## src/rtl/neuron_seq.sv

```systemverilog
// Time-multiplexed binary-weight neuron: accumulates LANES signed pixel terms per
// cycle, then presents a saturated (optionally ReLU'd) result over valid/ready.
module neuron_seq #(
  parameter int unsigned SIZE_WORD    = 8,
  parameter int unsigned NUMBER_IMAGE = 121,
  parameter int unsigned LANES        = 11,
  parameter int unsigned OUT_W        = 2*SIZE_WORD
) (
  input  logic                              clk,
  input  logic                              rst,
  input  logic                              start,
  input  logic [SIZE_WORD*NUMBER_IMAGE-1:0] image,
  input  logic [NUMBER_IMAGE-1:0]           weight,
  input  logic                              relu_en,
  output logic                              busy,
  output logic                              out_valid,
  input  logic                              out_ready,
  output logic [OUT_W-1:0]                  out,
  output logic                              sat
);

  localparam int unsigned N     = NUMBER_IMAGE;
  localparam int unsigned SW    = SIZE_WORD;
  localparam int unsigned C     = (N + LANES - 1) / LANES;
  localparam int unsigned CNT_W = (C > 1) ? $clog2(C) : 1;
  localparam int unsigned NCH   = 1 << CNT_W;
  localparam int unsigned ACC_W = SW + $clog2(N) + 1;
  localparam int unsigned EXT_W = ((ACC_W > OUT_W) ? ACC_W : OUT_W) + 1;

  localparam logic [CNT_W-1:0]        LAST    = CNT_W'(C - 1);
  localparam logic signed [EXT_W-1:0] MAX_EXT = {{(EXT_W-OUT_W+1){1'b0}}, {(OUT_W-1){1'b1}}};
  localparam logic signed [EXT_W-1:0] MIN_EXT = {{(EXT_W-OUT_W+1){1'b1}}, {(OUT_W-1){1'b0}}};

  typedef enum logic [1:0] {
    S_IDLE,
    S_ACCUM,
    S_DONE
  } state_t;

  state_t                    r_state;
  state_t                    w_state_nxt;
  logic                      w_accept;
  logic                      w_last;
  logic                      w_hs;

  logic [SW*N-1:0]           r_image;
  logic [N-1:0]              r_weight;
  logic                      r_relu;
  logic signed [ACC_W-1:0]   r_acc;
  logic [CNT_W-1:0]          r_cnt;
  logic                      r_busy;
  logic                      r_out_valid;
  logic [OUT_W-1:0]          r_out;
  logic                      r_sat;

  logic [SW-1:0]             w_cpix [NCH][LANES];
  logic                      w_cpos [NCH][LANES];
  logic signed [ACC_W-1:0]   w_chunk;
  logic signed [ACC_W-1:0]   w_final;
  logic signed [EXT_W-1:0]   w_final_ext;
  logic [OUT_W-1:0]          w_sat_val;
  logic [OUT_W-1:0]          w_out_c;
  logic                      w_sat_c;

  assign busy      = r_busy;
  assign out_valid = r_out_valid;
  assign out       = r_out;
  assign sat       = r_sat;

  // Regroup latched pixels into chunks; lanes past N are zero so they add nothing.
  for (genvar k = 0; k < NCH; k++) begin : g_chunk
    for (genvar l = 0; l < LANES; l++) begin : g_lane
      localparam int IDX = k*LANES + l;
      if (IDX < N) begin : g_real
        assign w_cpix[k][l] = r_image[SW*IDX +: SW];
        assign w_cpos[k][l] = r_weight[N-1-IDX];
      end else begin : g_pad
        assign w_cpix[k][l] = '0;
        assign w_cpos[k][l] = 1'b0;
      end
    end
  end

  always_comb begin
    w_chunk = '0;
    for (int l = 0; l < int'(LANES); l++) begin
      if (w_cpos[r_cnt][l]) w_chunk = w_chunk + ACC_W'(w_cpix[r_cnt][l]);
      else                  w_chunk = w_chunk - ACC_W'(w_cpix[r_cnt][l]);
    end
  end

  assign w_final     = r_acc + w_chunk;
  assign w_final_ext = EXT_W'(w_final);

  // Clamp to OUT_W, then ReLU; sat reports the clamp only.
  always_comb begin
    w_sat_c   = 1'b0;
    w_sat_val = w_final_ext[OUT_W-1:0];
    if (w_final_ext > MAX_EXT) begin
      w_sat_val = MAX_EXT[OUT_W-1:0];
      w_sat_c   = 1'b1;
    end else if (w_final_ext < MIN_EXT) begin
      w_sat_val = MIN_EXT[OUT_W-1:0];
      w_sat_c   = 1'b1;
    end
    w_out_c = (r_relu && w_sat_val[OUT_W-1]) ? '0 : w_sat_val;
  end

  always_ff @(posedge clk) begin
    if (rst) r_state <= S_IDLE;
    else     r_state <= w_state_nxt;
  end

  always_comb begin
    w_state_nxt = r_state;
    w_accept    = 1'b0;
    w_last      = 1'b0;
    w_hs        = 1'b0;
    case (r_state)
      S_IDLE: begin
        if (start) begin
          w_state_nxt = S_ACCUM;
          w_accept    = 1'b1;
        end
      end
      S_ACCUM: begin
        if (r_cnt == LAST) begin
          w_state_nxt = S_DONE;
          w_last      = 1'b1;
        end
      end
      S_DONE: begin
        if (r_out_valid && out_ready) begin
          w_state_nxt = S_IDLE;
          w_hs        = 1'b1;
        end
      end
      default: w_state_nxt = S_IDLE;
    endcase
  end

  // Operand snapshot; contents are don't-care until the first accept.
  always_ff @(posedge clk) begin
    if (w_accept) begin
      r_image  <= image;
      r_weight <= weight;
      r_relu   <= relu_en;
    end
  end

  always_ff @(posedge clk) begin
    if (rst) begin
      r_acc       <= '0;
      r_cnt       <= '0;
      r_busy      <= 1'b0;
      r_out_valid <= 1'b0;
      r_out       <= '0;
      r_sat       <= 1'b0;
    end else begin
      r_busy <= (w_state_nxt != S_IDLE);
      if (w_accept) begin
        r_acc <= '0;
        r_cnt <= '0;
      end else if (r_state == S_ACCUM) begin
        r_acc <= w_final;
        r_cnt <= r_cnt + CNT_W'(1);
        if (w_last) begin
          r_out       <= w_out_c;
          r_sat       <= w_sat_c;
          r_out_valid <= 1'b1;
        end
      end
      if (w_hs) r_out_valid <= 1'b0;
    end
  end

endmodule

```

## config.mk

```make
export PLATFORM = asap7
export DESIGN_NAME = neuron_seq
export DESIGN_NICKNAME = d
export VERILOG_FILES = /design/src/rtl/neuron_seq.sv
export SDC_FILE = /design/constraint.sdc
export NUM_CORES = 1
export LEC_CHECK = 0
export BUFFER_PORTS_ARGS = -buffer_cell BUFx2_ASAP7_75t_R
export CAP_MARGIN = 20
export CORE_AREA = 0.8 0.8 45.9 46.1
export CORNER = BC
export CTS_BUF_LIST = BUFx4_ASAP7_75t_R BUFx8_ASAP7_75t_R
export CTS_CLUSTER_DIAMETER = 10
export DETAILED_ROUTE_END_ITERATION = 12
export DIE_AREA = 0 0 46.7 46.9
export PLACE_DENSITY_LB_ADDON = 0.05
export SYNTH_ARGS = -nofsm -noshare
export SYNTH_HDL_FRONTEND = slang
export SYNTH_SLANG_ARGS = --single-unit
```

## constraint.sdc

```tcl
# times in ps, capacitances in fF
create_clock -name clk -period 1758 [get_ports clk]
set_input_delay 175.8 -clock clk [delete_from_list [all_inputs] [get_ports clk]]
set_output_delay 175.8 -clock clk [all_outputs]
set_load 3 [all_outputs]
```

==> results of run 1 <==
cell usage in the layout (no fill, tap or decap), types with 4 or more instances in the layout:
cell type / instances
OA31x2: 5
INVx3: 6
XNOR2x1: 7
FAx1: 81
AND2x2: 611
OAI21x1: 21
BUFx2: 1111
OA222x2: 10
AO222x2: 13
BUFx6f: 22
BUFx8: 178
BUFx4: 47
NOR2x1: 739
OR3x1: 131
AO221x1: 70
OR2x2: 27
INVx1: 656
INVx2: 18
AOI221x1: 16
OA211x2: 375
AND4x1: 4
OA21x2: 59
AO31x2: 10
NAND3x1: 7
DFFHQNx1: 1126
NAND2x1: 353
INVx4: 5
AO21x1: 1394
OAI22x1: 26
OR4x1: 11
MAJx2: 24
AOI21x1: 7
XOR2x2: 52
AND3x1: 23
BUFx3: 32
XNOR2x2: 90
synth_stat cells, types with 9 or more instances:
| cell type | n | share of area |
|---|---|---|
| NOR2x1 | 739 | 0.080 |
| OA211x2 | 375 | 0.054 |
| AO21x1 | 1394 | 0.15 |
| BUFx2 | 401 | 0.036 |
| XNOR2x2 | 90 | 0.018 |
| BUFx3 | 48 | 0.0052 |
| OR3x1 | 132 | 0.014 |
| OAI22x1 | 26 | 0.0047 |
| OA21x2 | 59 | 0.0074 |
| FAx1 | 81 | 0.020 |
| BUFx4f | 10 | 0.0014 |
| BUFx6f | 9 | 0.0016 |
| NAND2x1 | 353 | 0.038 |
| XOR2x2 | 52 | 0.010 |
| AO31x2 | 10 | 0.0029 |
| AO222x2 | 13 | 0.0028 |
| DFFHQNx1 | 1130 | 0.41 |
| OA222x2 | 10 | 0.0022 |
| MAJx2 | 24 | 0.0039 |
| AND2x2 | 611 | 0.066 |
| OR2x2 | 27 | 0.0029 |
| OAI21x1 | 21 | 0.0030 |
| OR4x1 | 11 | 0.0014 |
| AOI221x1 | 16 | 0.0040 |
| INVx1 | 658 | 0.036 |
| AO221x1 | 70 | 0.013 |
| AND3x1 | 25 | 0.0027 |
sequential cells by signal, indices dropped and copies added, names as in the netlist:
name / flops
r_state: 2
r_weight: 121
r_cnt: 4
out_valid: 1
busy: 1
out: 16
r_image: 968
r_relu: 1
r_acc: 16
area by class of cell:
class / count / area (um2) / share of cell area
Inverter: 661 / 29.0 / 0.0319
Multi-Input combinational cell: 4191 / 415 / 0.455
Tap cell: 418 / 12.2 / 0.0134
Tie cell: 1 / 0.0437 / 0.0000480
Clock inverter: 24 / 1.60 / 0.00176
Sequential cell: 1130 / 330 / 0.362
Clock buffer: 225 / 35.9 / 0.0395
Timing Repair Buffer: 1166 / 87.3 / 0.0959
cells by family (layout without fill, tap and decap cells):
group,Yosys count,count (layout),synth area share
AOI/OAI and AO/OA,2020,2020,0.250
xor gates and xnor gates,149,149,0.0297
adders and majority gates,105,105,0.0243
buffers and inverters,1130,2076,0.0805
DFF,1130,1130,0.407
other,1,1,0.0000541
and+or+nand+nor,1917,1917,0.209
routing by layer:
| metal | wire (um) | up-vias | track usage |
|---|---|---|---|
| M1 | - | 22800 | - |
| M7 | 0 | - | 0 |
| M6 | 44 | 2 | 0.00231 |
| M3 | 11400 | 3373 | 0.256 |
| M4 | 2420 | 894 | 0.0457 |
| M2 | 9920 | 32600 | 0.306 |
| M5 | 1060 | 16 | 0.0355 |
per-stage QoR:
stage	area, um2	instances	utilization	worst slack, ps	hold WS (ps)
floorplan	809	6452	-	160	34.3
global placement	872	7566	0.429	138	35.7
detailed placement	872	7566	0.429	119	35.6
CTS	910	7815	0.448	111	35.9
global route	910	7816	0.448	12.1	36.5
finish	910	7816	0.448	99.8	35.8
final timing paths:
check	cells after the start	endpoint	from	slack, ps
setup / recovery	51	out[5]	r_cnt[0]	100
hold / removal	1	out[8]	out[8]	36
setup reg to reg	51	out[5]	r_cnt[0]	100
hold reg to reg	1	out[8]	out[8]	36
==> flow_metrics.env, run 1 <==
export IMPL_path_delay_family="adder cells"
export IMPL_cts_tree="done"
export IMPL_yosysSeqAreaShare=0.407
export IMPL_crit_slowest_cell="DFFHQNx3"
export IMPL_worstMarginPinSlew_ps=308
export IMPL_post_cts_resized=0
export IMPL_crit_required_ps=1826
export IMPL_ys_ff_latch=1130
export IMPL_core_um2=2030
export IMPL_postCtsSetupBuffers=0
export IMPL_insertion_delay_ps=86
export IMPL_status="completed"
export IMPL_synth_async_reset_ratio=0
export IMPL_cp_end_kind="register"
export IMPL_syn_to_final_growth_pct=12.5
export IMPL_postRouteAntennaNets=0
export IMPL_drtPass1Iterations=5
export IMPL_die_y_um=46.9
export IMPL_antenna_cells=0
export IMPL_start_util=0.398
export IMPL_synthFlopType="DFFHQNx1"
export IMPL_worst_ep_arrival_time_ps=1726
export IMPL_maxSlewViolCount=0
export IMPL_post_drt_wl_per_cell_um=3.17
export IMPL_path_buf_inv=14
export IMPL_rows=167
export IMPL_hold_buffers=0
export IMPL_synth_cells=6452
export IMPL_finalCritPeriodShare=0.943
export IMPL_route_vias_total=59600
export IMPL_fin_nets=8467
export IMPL_syn_avg_cell_area_um2=0.125
export IMPL_hold_viol_final=0
export IMPL_critical_path_class="register to register"
export IMPL_io_buffers=1111
export IMPL_maxCapViolCount=0
export IMPL_wl_um=24800
export IMPL_drt_iter0_markers=1446
export IMPL_crit_path_max_fanout=112
export IMPL_relSlewSlack=0.0385
export IMPL_period_needed_ps=1658
export IMPL_synth_cell_types=46
export IMPL_hp_class="register to register"
export IMPL_startpoint_type="register"
export IMPL_via_per_inst=7.63
export IMPL_grtUsageTotal=0.132
export IMPL_cts_buffers=141
export IMPL_cts_num_sinks=1130
export IMPL_die_area_um2=2190
export IMPL_grt_pass1_wl_um=34500
export IMPL_finalClockSkew_ps=7.31
export IMPL_syn_area_um2=809
export IMPL_grt_max_degree=137
export IMPL_critPathMaxStageDelay_ps=83
export IMPL_clk_pin_slew_worst_paths_ps=11
export IMPL_n_fill_cell=10800
export IMPL_crit_top_cell="FAx1"
export IMPL_synth_fp_nets=7627
export IMPL_hpwl_um=18400
export IMPL_overflow=0
export IMPL_finalSetupViolCount=0
export IMPL_max_clock_freq_mhz=603
export IMPL_fin_tns_setup_ps=0
export IMPL_drc_errors=0
export IMPL_die_x_um=46.7
export IMPL_synth_warnings=1
export IMPL_gp_congestion=0.576
export IMPL_grt_pass1_vias=53700
export IMPL_rsz0062_at_grt="false"
export IMPL_cts_root_buffer="BUFx8"
export IMPL_htree_levels=4
export IMPL_io_pins=1113
export IMPL_drive_gt1_frac=0.366
export IMPL_clock_path_buffers=3
Power of run 1 is left out: the tool's default activity adds up to more than one toggle a clock period on the data nets, which glitch-free logic cannot reach.
==> run 2, diff against run 1 <==
--- a/config.mk
+++ b/config.mk
@@ -7,13 +7,14 @@
 export LEC_CHECK = 0
 export BUFFER_PORTS_ARGS = -buffer_cell BUFx2_ASAP7_75t_R
 export CAP_MARGIN = 20
-export CORE_AREA = 0.8 0.8 45.9 46.1
+export CORE_AREA = 0.8 0.8 39.3 39.5
 export CORNER = BC
 export CTS_BUF_LIST = BUFx4_ASAP7_75t_R BUFx8_ASAP7_75t_R
 export CTS_CLUSTER_DIAMETER = 10
 export DETAILED_ROUTE_END_ITERATION = 12
-export DIE_AREA = 0 0 46.7 46.9
+export DIE_AREA = 0 0 40.1 40.3
 export PLACE_DENSITY_LB_ADDON = 0.05
+export SLEW_MARGIN = 20
 export SYNTH_ARGS = -nofsm -noshare
 export SYNTH_HDL_FRONTEND = slang
 export SYNTH_SLANG_ARGS = --single-unit
==> flow_metrics.env, run 2 (synthesized netlist as in run 1, its figures left out) <==
export IMPL_grt_pass1_wl_um=32600
export IMPL_postCtsSetupBuffers=0
export IMPL_hold_start="out[0]"
export IMPL_hp_class="register to register"
export IMPL_crit_path_max_fanout=43
export IMPL_crit_required_ps=1822
export IMPL_worstMarginPinSlew_ps=391
export IMPL_route_vias_total=60500
export IMPL_insertion_delay_ps=84
export IMPL_final_util=0.612
export IMPL_cts_num_sinks=1130
export IMPL_io_buffers=1111
export IMPL_rrSetupSlack_ps=89
export IMPL_wl_um=23100
export IMPL_cp_end_kind="register"
export IMPL_die_x_um=40.1
export IMPL_max_clock_freq_mhz=599
export IMPL_cts_buffers=135
export IMPL_drc_errors=0
export IMPL_critPathMaxStageDelay_ps=80
export IMPL_drt_iter0_markers=1781
export IMPL_hold_worst_slack_ps=36.1
export IMPL_relSlewSlack=-0.222
export IMPL_reg2reg_to="out[12]"
export IMPL_critical_path_class="register to register"
export IMPL_grt_pass1_vias=54300
export IMPL_crit_slowest_cell="DFFHQNx3"
export IMPL_hold_viol_final=0
export IMPL_status="complete, but fails checks"
export IMPL_period_needed_ps=1669
export IMPL_regMostFlops="r_image"
export IMPL_cts_tree="done"
export IMPL_hpwl_um=17400
export IMPL_cts_root_buffer="BUFx8"
export IMPL_largest_registers="r_image x968, r_weight x121"
export IMPL_fin_tns_setup_ps=0
export IMPL_antenna_cells=0
export IMPL_startpoint_type="register"
export IMPL_maxCapViolCount=0
export IMPL_htree_levels=4
export IMPL_grtUsageTotal=0.166
export IMPL_grt_max_degree=155
export IMPL_maxSlewViolCount=122
export IMPL_core_um2=1480
export IMPL_crit_end="out[12]"
export IMPL_fin_ws_ps=89.0
export IMPL_start_util=0.545
export IMPL_clock_path_buffers=3
export IMPL_io_pins=1113
export IMPL_drive_gt1_frac=0.365
export IMPL_post_cts_resized=0
export IMPL_drtPass1Iterations=4
export IMPL_hold_buffers=0
export IMPL_final_cell_mix="1,394 x AO21x1, 1,126 x DFFHQNx1, 1,111 x BUFx2, 739 x NOR2x1, 656 x INVx1"
export IMPL_r2r_cells=53
export IMPL_violations="slew limit"
export IMPL_postRouteAntennaNets=0
export IMPL_crit_top_cell="FAx1"
export IMPL_largest_reg_flops=968
export IMPL_overflow=0
export IMPL_finalClockSkew_ps=8.43
export IMPL_post_drt_wl_per_cell_um=2.99
export IMPL_gp_congestion=0.611
export IMPL_dp_slack_ps=107
export IMPL_rows=143
export IMPL_die_area_um2=1620
export IMPL_syn_to_final_growth_pct=12.3
export IMPL_worst_ep_arrival_time_ps=1733
export IMPL_die_y_um=40.3
export IMPL_finalSetupViolCount=0
export IMPL_rsz0062_at_grt="false"
export IMPL_fin_nets=8467
export IMPL_finalCritPeriodShare=0.949
export IMPL_critical_path_startpoint="r_cnt[1]"
export IMPL_clk_pin_slew_worst_paths_ps=11
export IMPL_final_common_cell="AO21x1"
export IMPL_timing_rr_start="r_cnt[1]"
export IMPL_via_per_inst=7.82
run 2: worst min path at each step:
stage                     endpoint  slack [ps]  depth (start not counted)
after floorplan             out[0]          34                          1
after global placement     out[12]          36                          1
after detailed placement    out[0]          36                          1
after CTS                   out[0]          36                          1
after global routing       out[12]          37                          1
final                       out[0]          36                          1
run 2: stage by stage:
stage	area (um2)	std cells
finish	909	7745
detailed placement	870	7504
CTS	906	7736
floorplan	809	6452
global route	909	7745
global placement	870	7504
run 2: area by class of cell:
cell class / instances / area, um2
clock buffer: 215 / 34.6
clock inverter: 17 / 1.46
sequential: 1130 / 330
multi-input combinational: 4191 / 415
tap: 358 / 10.4
fill: 8202 / 575
tie: 1 / 0.0437
inverter: 661 / 29.0
timing repair buffer: 1172 / 89.2
run 2: routing by layer:
| layer | part of all wire | wire length (um) | track usage |
|---|---|---|---|
| M4 | 0.13 | 2970 | 0.0581 |
| M5 | 0.056 | 1290 | 0.0560 |
| M2 | 0.36 | 8350 | 0.379 |
| M3 | 0.45 | 10500 | 0.321 |
| M7 | 0 | 0 | 0 |
| M6 | 0.000043 | 1 | 0 |
run 2: worst max-delay path, delay by kind of cell (launching register included):
kind / cells / cell delay (ps)
xor+xnor: 11 / 321
compound gates: 7 / 196
flops: 1 / 80
buf+inv: 15 / 293
fa+ha+maj: 18 / 597
simple gates: 2 / 99
Power of run 2 is left out for the same reason.
==> run 3, diff against run 2 <==
--- a/config.mk
+++ b/config.mk
@@ -13,7 +13,7 @@
 export CTS_CLUSTER_DIAMETER = 10
 export DETAILED_ROUTE_END_ITERATION = 12
 export DIE_AREA = 0 0 40.1 40.3
-export PLACE_DENSITY_LB_ADDON = 0.05
+export PLACE_DENSITY = 0.79
 export SLEW_MARGIN = 20
 export SYNTH_ARGS = -nofsm -noshare
 export SYNTH_HDL_FRONTEND = slang
==> flow_metrics.env, run 3 (synthesized netlist as in run 1, its figures left out) <==
export IMPL_layout_cells_non_filler=7744
export IMPL_period_needed_ps=1685
export IMPL_crit_top_cell="FAx1"
export IMPL_final_cell_mix="1,394 x AO21x1, 1,126 x DFFHQNx1, 1,111 x BUFx2, 739 x NOR2x1, 655 x INVx1"
export IMPL_startpoint_type="register"
export IMPL_antenna_cells=0
export IMPL_die_y_um=40.3
export IMPL_via_per_inst=7.88
export IMPL_grt_pass1_wl_um=32100
export IMPL_maxSlewViolCount=49
export IMPL_overflow=0
export IMPL_relSlewSlack=-0.0891
export IMPL_final_common_cell="AO21x1"
export IMPL_rrSetupSlack_ps=73
export IMPL_drt_iter0_markers=1817
export IMPL_cts_tree="done"
export IMPL_cts_root_buffer="BUFx8"
export IMPL_cts_num_sinks=1130
export IMPL_clock_path_buffers=3
export IMPL_n_fill_cell=7565
export IMPL_core_um2=1480
export IMPL_max_clock_freq_mhz=593
export IMPL_final_area_um2=908
export IMPL_syn_to_final_growth_pct=12.3
export IMPL_violations="slew limit"
export IMPL_io_buffers=1111
export IMPL_drc_errors=0
export IMPL_status="complete, but fails checks"
export IMPL_cp_end_kind="register"
export IMPL_route_vias_total=61000
export IMPL_largest_reg_flops=968
export IMPL_placed_cells=7505
export IMPL_finalCritPeriodShare=0.959
export IMPL_drtPass1Iterations=4
export IMPL_grt_pass1_vias=54600
export IMPL_clk_pin_slew_worst_paths_ps=12
export IMPL_drive_gt1_frac=0.365
export IMPL_insertion_delay_ps=84
export IMPL_worst_ep_arrival_time_ps=1751
export IMPL_hold_viol_final=0
export IMPL_rows=143
export IMPL_postCtsSetupBuffers=0
export IMPL_fin_tns_setup_ps=0
export IMPL_die_x_um=40.1
export IMPL_maxCapViolCount=0
export IMPL_gp_congestion=0.611
export IMPL_cts_buffers=133
export IMPL_finalClockSkew_ps=7.38
export IMPL_grtUsageTotal=0.162
export IMPL_critical_path_class="register to register"
export IMPL_dpl_cell_area_um2=870
export IMPL_hpwl_um=17100
export IMPL_wl_um=22700
export IMPL_start_util=0.545
export IMPL_rsz0062_at_grt="false"
export IMPL_postRouteAntennaNets=0
export IMPL_fin_nets=8463
export IMPL_crit_path_max_fanout=75
export IMPL_htree_levels=4
export IMPL_grt_max_degree=141
export IMPL_io_pins=1113
export IMPL_critPathMaxStageDelay_ps=97
export IMPL_final_util=0.612
export IMPL_hp_class="register to register"
export IMPL_worstMarginPinSlew_ps=349
export IMPL_post_drt_wl_per_cell_um=2.93
export IMPL_regMostFlops="r_image"
export IMPL_finalSetupViolCount=0
export IMPL_crit_required_ps=1824
export IMPL_die_area_um2=1620
export IMPL_crit_slowest_cell="DFFHQNx3"
export IMPL_largest_registers="r_image x968, r_weight x121"
-- run 3: per-stage QoR --
step | worst slack, ps | hold WS [ps]
floorplan | 160 | 34.3
global placement | 107 | 35.5
detailed placement | 80.1 | 35.9
CTS | 73.6 | 36.3
global route | 4.85 | 36.9
finish | 72.9 | 36.4
-- run 3: worst max-delay path, delay by kind of cell, from the launching register on --
family | cells | cell delay, ps
xor gates and xnor gates | 11 | 321
DFF | 1 | 97
buffers and inverters | 14 | 299
and+or+nand+nor | 2 | 42
AOI/OAI and AO/OA | 7 | 213
adders and majority gates | 19 | 648
-- run 3: area by class of cell --
class	instances	area (um2)	area share
clock inverters	25	2.99	0.00329
clock buffers	208	33.3	0.0366
well taps	358	10.4	0.0115
inverters	661	29.0	0.0320
repair buffers	1170	88.5	0.0974
multi-input cells	4191	415	0.456
tie cells	1	0.0437	0.0000481
flip-flops and latches	1130	330	0.363
-- run 3: worst paths after layout --
path                                from     end  cells after the start
worst max-delay path            r_cnt[0]  out[2]                     53
worst min register to register    out[7]  out[7]                      1
worst min-delay path              out[7]  out[7]                      1
worst max register to register  r_cnt[0]  out[2]                     53
-- run 3: per-layer routing --
metal	vias up	track usage	routed length [um]
M1	22800	-	-
M2	32300	0.375	7720
M3	5059	0.309	10200
M4	911	0.0571	3390
M5	11	0.0587	1350
M6	6	0	1
M7	-	0	4
-- run 3: what timing repair did --
action | CTS | global route
hold endpoints to repair | 0 | 0
resized for setup | 0 | 1
hold buffers | 0 | 0
setup endpoints to repair | 0 | 15
Power of run 3 is left out for the same reason.
